===== config.mk =====
export PLATFORM = asap7
export DESIGN_NAME = ram_access_arbiter
export DESIGN_NICKNAME = d
export VERILOG_FILES = /design/src/rtl/spi_ram_pkg.sv /design/src/rtl/spi_word_buffer.sv /design/src/rtl/ram_access_arbiter.sv
export SDC_FILE = /design/constraint.sdc
export NUM_CORES = 1
export LEC_CHECK = 0
export ABC_AREA = 1
export BUFFER_PORTS_ARGS = -buffer_cell BUFx2_ASAP7_75t_R
export CORE_MARGIN = 1
export CORE_UTILIZATION = 45
export CORNER = BC
export CTS_BUF_LIST = BUFx2_ASAP7_75t_R BUFx4_ASAP7_75t_R BUFx8_ASAP7_75t_R
export CTS_CLUSTER_DIAMETER = 5
export DETAILED_ROUTE_END_ITERATION = 6
export GPL_TIMING_DRIVEN = 1
export PLACE_DENSITY_LB_ADDON = 0.25
export SETUP_SLACK_MARGIN = 15.0
export SYNTH_ARGS = -nofsm -noshare
export SYNTH_HDL_FRONTEND = slang
export SYNTH_HIERARCHICAL = 1
export SYNTH_MINIMUM_KEEP_SIZE = 0
export SYNTH_SLANG_ARGS = --single-unit

===== constraint.sdc =====
# times in ps, capacitances in fF
create_clock -name clk -period 180 [get_ports clk]
set_input_delay 18 -clock clk [delete_from_list [all_inputs] [get_ports clk]]
set_output_delay 18 -clock clk [all_outputs]
set_load 1 [all_outputs]

===== src/rtl/spi_ram_pkg.sv =====
// rtl/spi_ram_pkg.sv - shared command encoding, widths and arbiter states
package spi_ram_pkg;

    localparam int DEFAULT_ADDR_W = 8;
    localparam int CMD_BITS       = 2;
    localparam int CMD_WORD_W     = DEFAULT_ADDR_W + CMD_BITS;

    localparam logic [CMD_BITS-1:0] CMD_WR_ADDR = 2'b00;
    localparam logic [CMD_BITS-1:0] CMD_WR_DATA = 2'b01;
    localparam logic [CMD_BITS-1:0] CMD_RD_ADDR = 2'b10;
    localparam logic [CMD_BITS-1:0] CMD_RD_DATA = 2'b11;

    typedef enum logic [2:0] {
        ST_IDLE,
        ST_SPI_LOCK,
        ST_H_ADDR,
        ST_H_DATA,
        ST_H_WAIT,
        ST_H_ACK
    } arb_state_e;

    function automatic logic is_addr_cmd(input logic [CMD_BITS-1:0] cmd);
        return (cmd == CMD_WR_ADDR) || (cmd == CMD_RD_ADDR);
    endfunction

endpackage


===== src/rtl/spi_word_buffer.sv =====
// rtl/spi_word_buffer.sv - one-entry SPI word holding register with sticky overflow
module spi_word_buffer
    import spi_ram_pkg::*;
#(
    parameter int W = CMD_WORD_W
) (
    input  logic         clk,
    input  logic         rst,
    input  logic         s_tvalid,
    input  logic [W-1:0] s_tdata,
    output logic         m_tvalid,
    output logic [W-1:0] m_tdata,
    input  logic         m_tready,
    output logic         ovf
);

    always_ff @(posedge clk or negedge rst) begin
        if (!rst) begin
            m_tvalid <= 1'b0;
            m_tdata  <= '0;
            ovf      <= 1'b0;
        end else begin
            // A drain frees the slot in the same cycle, so capture-while-draining is legal
            if (s_tvalid && (!m_tvalid || m_tready)) begin
                m_tvalid <= 1'b1;
                m_tdata  <= s_tdata;
            end else if (m_tready) begin
                m_tvalid <= 1'b0;
            end
            if (s_tvalid && m_tvalid && !m_tready) begin
                ovf <= 1'b1;
            end
        end
    end

endmodule


===== src/rtl/ram_access_arbiter.sv =====
// rtl/ram_access_arbiter.sv - shares the command RAM between the SPI word stream and a host port
module ram_access_arbiter
    import spi_ram_pkg::*;
#(
    parameter int LOCK_TIMEOUT = 64,
    parameter int ADDR_WIDTH   = DEFAULT_ADDR_W
) (
    input  logic                           clk,
    input  logic                           rst,
    input  logic                           spi_rx_valid,
    input  logic [ADDR_WIDTH+CMD_BITS-1:0] spi_rx_data,
    output logic                           spi_tx_valid,
    output logic [ADDR_WIDTH-1:0]          spi_tx_data,
    input  logic                           host_req,
    input  logic                           host_we,
    input  logic [ADDR_WIDTH-1:0]          host_addr,
    input  logic [ADDR_WIDTH-1:0]          host_wdata,
    output logic                           host_ack,
    output logic [ADDR_WIDTH-1:0]          host_rdata,
    output logic [ADDR_WIDTH+CMD_BITS-1:0] ram_din,
    output logic                           ram_rx_valid,
    input  logic [ADDR_WIDTH-1:0]          ram_dout,
    input  logic                           ram_tx_valid,
    output logic                           spi_ovf
);

    localparam int WORD_W = ADDR_WIDTH + CMD_BITS;
    localparam int CNT_W  = $clog2(LOCK_TIMEOUT + 1);

    logic                buf_valid;
    logic [WORD_W-1:0]   buf_data;
    logic [CMD_BITS-1:0] buf_cmd;
    logic                buf_drain;

    arb_state_e          state, state_nx;
    logic [CNT_W-1:0]    lock_cnt, lock_cnt_nx, lock_cnt_inc;
    logic                owner_spi, owner_spi_nx;
    logic                host_rd_op, host_rd_op_nx;
    logic                issue;
    logic [WORD_W-1:0]   issue_word;
    logic                ack_nx;
    logic                rdata_ld;

    spi_word_buffer #(.W(WORD_W)) u_spi_word_buffer (
        .clk      (clk),
        .rst      (rst),
        .s_tvalid (spi_rx_valid),
        .s_tdata  (spi_rx_data),
        .m_tvalid (buf_valid),
        .m_tdata  (buf_data),
        .m_tready (buf_drain),
        .ovf      (spi_ovf)
    );

    assign buf_cmd      = buf_data[WORD_W-1 -: CMD_BITS];
    assign lock_cnt_inc = lock_cnt + 1'b1;

    always_comb begin
        state_nx      = state;
        lock_cnt_nx   = lock_cnt;
        owner_spi_nx  = owner_spi;
        host_rd_op_nx = host_rd_op;
        issue         = 1'b0;
        issue_word    = buf_data;
        buf_drain     = 1'b0;
        ack_nx        = 1'b0;
        rdata_ld      = 1'b0;
        case (state)
            ST_IDLE, ST_SPI_LOCK: begin
                // Buffered SPI words win over the host; an address word holds the RAM for its data word
                if (buf_valid) begin
                    issue       = 1'b1;
                    buf_drain   = 1'b1;
                    lock_cnt_nx = '0;
                    state_nx    = is_addr_cmd(buf_cmd) ? ST_SPI_LOCK : ST_IDLE;
                    if (buf_cmd == CMD_RD_DATA) begin
                        owner_spi_nx = 1'b1;
                    end
                end else if (state == ST_SPI_LOCK) begin
                    if (lock_cnt_inc == CNT_W'(LOCK_TIMEOUT)) begin
                        lock_cnt_nx = '0;
                        state_nx    = ST_IDLE;
                    end else begin
                        lock_cnt_nx = lock_cnt_inc;
                    end
                end else if (host_req) begin
                    state_nx = ST_H_ADDR;
                end
            end
            ST_H_ADDR: begin
                issue         = 1'b1;
                issue_word    = {(host_we ? CMD_WR_ADDR : CMD_RD_ADDR), host_addr};
                host_rd_op_nx = !host_we;
                state_nx      = ST_H_DATA;
            end
            ST_H_DATA: begin
                issue      = 1'b1;
                issue_word = {(host_rd_op ? CMD_RD_DATA : CMD_WR_DATA), host_wdata};
                if (host_rd_op) begin
                    owner_spi_nx = 1'b0;
                    state_nx     = ST_H_WAIT;
                end else begin
                    state_nx = ST_H_ACK;
                end
            end
            ST_H_WAIT: begin
                // Read ack goes out with the captured data; H_ACK then only pulses for writes
                if (ram_tx_valid && !owner_spi) begin
                    rdata_ld = 1'b1;
                    ack_nx   = 1'b1;
                    state_nx = ST_H_ACK;
                end
            end
            ST_H_ACK: begin
                ack_nx   = !host_rd_op;
                state_nx = ST_IDLE;
            end
            default: state_nx = ST_IDLE;
        endcase
    end

    always_ff @(posedge clk or negedge rst) begin
        if (!rst) begin
            state        <= ST_IDLE;
            lock_cnt     <= '0;
            owner_spi    <= 1'b0;
            host_rd_op   <= 1'b0;
            ram_din      <= '0;
            ram_rx_valid <= 1'b0;
            host_ack     <= 1'b0;
            host_rdata   <= '0;
        end else begin
            state        <= state_nx;
            lock_cnt     <= lock_cnt_nx;
            owner_spi    <= owner_spi_nx;
            host_rd_op   <= host_rd_op_nx;
            ram_rx_valid <= issue;
            host_ack     <= ack_nx;
            if (issue) begin
                ram_din <= issue_word;
            end
            if (rdata_ld) begin
                host_rdata <= ram_dout;
            end
        end
    end

    assign spi_tx_valid = ram_tx_valid && owner_spi;
    assign spi_tx_data  = spi_tx_valid ? ram_dout : '0;

endmodule


After elaboration in Yosys (flattened, before gate mapping) --
Index checks and enable logic that the tools add are counted.
Storage, ports and cells: flip-flop bits (word level) 44, input bits 40, logic and storage cells 75
Operators by class: multiplexer cells 27, equal/unequal tests 14, reduce and logical (&&, ||, !) cells 22, $add $sub $neg 1
Operator list (number):
- $mux 7 | 3
- $pmux 10 s2 | 1
- $mux 3 | 5
- $pmux 3 s4 | 1
- $mux 1 | 11
- $mux 8 | 1
- $ne 4x3->1 const B | 2
- $add 7x1->7 const B | 1
- $eq 7x7->1 const B | 1
- $eq 3x2->1 const B | 2
- $eq 3x3->1 const B | 2
- $ne 2x2->1 const B | 3
- $pmux 1 s2 | 3
- $reduce_bool 2->1 | 3
- $logic_and 1x1->1 | 5
- $logic_not 1->1 | 5
- $eq 2x2->1 const B | 2
- $mux 2 | 2
- $reduce_and 4->1 | 1
- $reduce_or 2->1 | 2
- $eq 3x1->1 const B | 1
- $logic_not 3->1 | 1
- $reduce_and 3->1 | 1
- $logic_not 2->1 | 1
- other kinds (3) | 4

Logic depth before layout (Yosys ltp) --
depth in word-level cells 6, mapped depth 8

Modules after synthesis --
Netlist, hierarchy kept.
Modules (own cells, without submodules):
- ram_access_arbiter | area each 28.912 µm², cells an instance 210, times used 1, sequential area each 12.131 µm²
- spi_word_buffer | area each 8.442 µm², cells an instance 63, times used 1, sequential area each 4.549 µm²

Worst setup path before layout --
Ideal clock, no wire load.
path kind register -> register, from reg u_spi_word_buffer.m_tvalid, to reg u_spi_word_buffer.m_tdata[0], path buffers 0, data required time 164.9 ps, arrival 159.7 ps, path slack 5.2 ps, stages on the path, launching flop included 7, cells stage by stage DFFASRHQNx1 > INVx3 > NAND3x1 > INVx1 > OAI21x1 > NAND2x1 > NAND2x1
On the way: longest elaborated chain between the ends 4, elaborated cells on any way between the ends 5, those cells by class 2 x mux; 3 x reduce/logical
Ends and longest elaborated chain:
- from (decl) | line spi_word_buffer.sv:11 | output logic m_tvalid,
- from (signal assigned) | line spi_word_buffer.sv:19 | m_tvalid <= 1'b0;
- from (signal assigned) | line spi_word_buffer.sv:25 | m_tvalid <= 1'b1;
- from (signal assigned) | line spi_word_buffer.sv:28 | m_tvalid <= 1'b0;
- $mux 1 | line ram_access_arbiter.sv:71 | if (buf_valid) begin
- $mux 1 | line ram_access_arbiter.sv:68 | case (state)
- net buf_drain | line ram_access_arbiter.sv:33 | logic buf_drain;
- $logic_or 1x1->1 | line spi_word_buffer.sv:24 | if (s_tvalid && (!m_tvalid || m_tready)) begin
- $logic_and 1x1->1 | line spi_word_buffer.sv:24
- to (signal assigned) | line spi_word_buffer.sv:26 | m_tdata <= s_tdata;
- to (decl) | line spi_word_buffer.sv:12 | output logic [W-1:0] m_tdata,
The timed path passes the listed nets, and every way through them passes these cells. A chain may end at the register's enable or synchronous reset.

Final worst setup path --
from reg state[2], to reg ram_din[7]
On the way: longest elaborated chain between the ends 3, elaborated cells on any way between the ends 8, those cells by class 3 x eq/ne; 2 x mux; 3 x reduce/logical
Ends and longest elaborated chain:
- from (decl) | line ram_access_arbiter.sv:35 | arb_state_e state, state_nx;
- from (signal assigned) | line ram_access_arbiter.sv:133 | state <= state_nx;
- $eq 3x1->1 (tied with other cells) | line ram_access_arbiter.sv:68
- $reduce_or 2->1, on equally long branches
- $pmux 1 s2 | line ram_access_arbiter.sv:68
- to (signal assigned) | line ram_access_arbiter.sv:140 | ram_din <= issue_word;
- to (decl) | line ram_access_arbiter.sv:20 | output logic [ADDR_WIDTH+CMD_BITS-1:0] ram_din,
Parallel ways exist; a longest one is shown, timed or not.

==> out/results.txt <==
Synthesized cell area: 37.4 sq um
Synth async-reset ratio: 100%
Min Tclk post-route: 164 ps
Detailed-route DRC error count: 0
Ys flop type: DFFASRHQNx1
Worst Tran Pin Value: 152 ps
Final setup viols: 0
Synth area leader: DFFASRHQNx1
Leak: 26.5 nW
Relative slew slack: 52.6%
Worst-Skew Late Latency: 40 ps
CTS tree: done
Maximum vdd ir drop: 0.0101 V
Int Pwr: 1.30 mW
Critical Path Source: state[2]
Placed cell count: 451
Maxcap violations: 0
Root Driver: BUFx2
M3 Track Usage GR: 15.1%
Diodes inserted: 0
Synth Area per Inst: 0.137 sq um
Final Util: 64.4%
DIE AREA: 123 sq um
Tot Pwr: 2.23 mW
Comb pwr share: 61.0%
Buffers on Ports: 69
Htree depth: 2
Max Root-Sink Buffers: 2
Clock sink count: 44
Cell Rows: 33
Most frequent cells in the layout: 123 x BUFx2, 51 x INVx1, 44 x DFFASRHQNx1, 44 x TIEHIx1, 40 x NAND2x1
Sequential share of power: 29.6%
Tcrit/Tclk final: 91.0%
Hold Crit Class: in -> async
Routability congestion estimate: 0.514
Most area-consuming cells after synthesis: DFFASRHQNx1 45%, NAND2x1 9.4%, NOR2x1 8.2%, INVx1 6.3%, AOI21x1 4.4%
Layout area overhead: 39.4%
Layout Nets: 496
Sw frac: 41.8%
FF-to-FF Start: state[2]
Iter 0 DRT Violations: 33
Seq/Total Area, Yosys: 44.7%
Yosys reg bits: 44
Vias in the first global route: 2818
PwrDens: 42800 nW/um^2
Clock Skew: 4.19 ps
Max Fclk: 6110 MHz
GRT M2 Usage: 15.9%
Commonest non-fill, non-tap cell in the layout: BUFx2
GRT Max-Usage Layer: M2
Hold Fails Final Rpt: 2
Post-Route WL: 717 microns
Clock power frac: 9.4%
Global-route wire length before repair: 1.21 mm
Worst Path Max Fanout: 8
Outcome: complete, but fails checks
Sequential cell area: 16.7 sq um
Detailed Place HPWL: 520 microns
Crit path kind: reg -> reg
GRT Total Usage: 7.43%
Crit. End Element: flop
# IOs: 70
FF-to-FF path depth: 6
Core ar.: 80.8 sq um
Post-Route Setup TNS: 0 ps
Startpoint Class: flop
Failing checks: hold timing
Fill count: 451
Final hold slack: -4.14 ps
Via count: 2804
Die W: 11.1 microns
Worst flop-to-flop path endpoint: ram_din[7]
Initial DRT Pass Iterations: 4
Initial core utilization: 46.2%
Grt total ovfl: 0
Share of layout cells above drive strength 1: 41.6%
CTS buffer count: 5
Fin cells: 523
Yosys top cell area share: 44.7%
Routed len/inst: 1.37 microns
Die height: 11.1 microns
Detail Route Antenna Nets: 0
R2r setup slk: 16 ps
Required time of the critical path: 217 ps
M4 usage: 2.17%
Vias per cell: 5.36
RSZ-0062 raised after global routing: yes
Slew Viols, Final: 0
Net Sw Power: 0.931 mW
YS warnings: 33
WP data arrival: 201 ps
Largest net degree at the start of global routing: 45
Worst setup path end: ram_din[7]
Synth unique cells: 32
Clock slew at reported path FFs: 29 ps
Multi-input logic area: 16.7 sq um
Post-synthesis cell count: 273
-- worst min path at each step --
stage / from / to / slack (ps) / depth (start not counted)
floorplan: rst / host_ack / 1 / 0
global placement: spi_rx_data[5] / u_spi_word_buffer/m_tdata[5] / 33 / 3
detailed placement: spi_rx_data[9] / u_spi_word_buffer/m_tdata[9] / 33 / 3
CTS: host_addr[1] / ram_din[1] / 0.3 / 4
global route: host_addr[4] / ram_din[4] / -0.2 / 4
finish: rst / host_rdata[6] / -4 / 1
-- synth_stat cells (2+ instances only) --
cell type    instances
BUFx12f              2
AOI21x1             14
OAI22x1              3
INVx1               54
TIEHIx1              2
NOR2x2               5
AND2x2               3
NAND2x1             40
NOR2x1              35
OAI21x1             10
AND3x1              10
AOI22x1              6
AO21x1               7
NAND2x2              3
OA21x2               8
DFFASRHQNx1         44
BUFx6f               4
AO21x2               9
-- critical path: stages (launching register included) --
cell and delay [ps]:
DFFASRHQNx1 46, BUFx6f 20, BUFx3 18, NAND2x2 21, NOR2x1 22, AOI22x1 19
AOI21x1 10
-- logic make-up after synthesis --
family | synth area share, %
buf+inv | 10.7
simple gates | 25.9
compound gates | 17.6
flops | 44.7
other cells | 0.234
xor+xnor | 0.859
-- routing by layer --
layer	part of all wire [%]	vias up	routed length, microns
M7	0	-	0
M6	0	0	0
M5	6.4	0	46
M4	7.8	45	56
M3	49	135	352
M2	37	1471	262
M1	-	1153	-
-- sequential cells by signal, indices dropped and copies added, names as in the netlist --
signal and cells:
ram_din 10, state 3, host_rdata 8, host_ack 1
lock_cnt 7, u_spi_word_buffer/m_tdata 10, u_spi_word_buffer/m_tvalid 1, ram_rx_valid 1
host_rd_op 1, owner_spi 1, u_spi_word_buffer/ovf 1
-- layout make-up --
type | instances | share of cell area (%)
Multi-Input combinational cell | 161 | 32.1
Sequential cell | 44 | 32.0
Timing Repair Buffer | 142 | 21.6
Inverter | 58 | 5.38
Tap cell | 66 | 3.70
Tie cell | 44 | 3.70
Clock buffer | 7 | 1.37
Clock inverter | 1 | 0.140
-- repair_timing --
item / in CTS / in global routing
gates resized for setup: 3 / 8
endpoints found under the setup margin: 35 / 39
pin swaps: 2 / 2
setup buffers: 7 / 7
hold buffers: 47 / 2
endpoints found under the hold margin: 30 / 2
gates cloned: 0 / 1
-- power by group through the flow --
| stage | Clock (mW) | Combinational [mW] | Sequential (mW) |
|---|---|---|---|
| floorplan | 0 | 1.02 | 0.675 |
| global placement | 0 | 1.20 | 0.680 |
| detailed placement | 0 | 1.21 | 0.683 |
| CTS | 0.212 | 1.29 | 0.667 |
| global route | 0.223 | 1.43 | 0.669 |
| finish | 0.209 | 1.36 | 0.661 |
-- metrics by stage --
step                      setup slack, ps  cell area (sq um)
after floorplan                      16.3               39.3
after global placement               12.3               45.9
after detailed placement             8.43               45.9
after CTS                            16.1               51.0
after global routing                 11.3               52.1
final                                16.3               52.1
No activity file was read; power rests on OpenSTA's default activity.
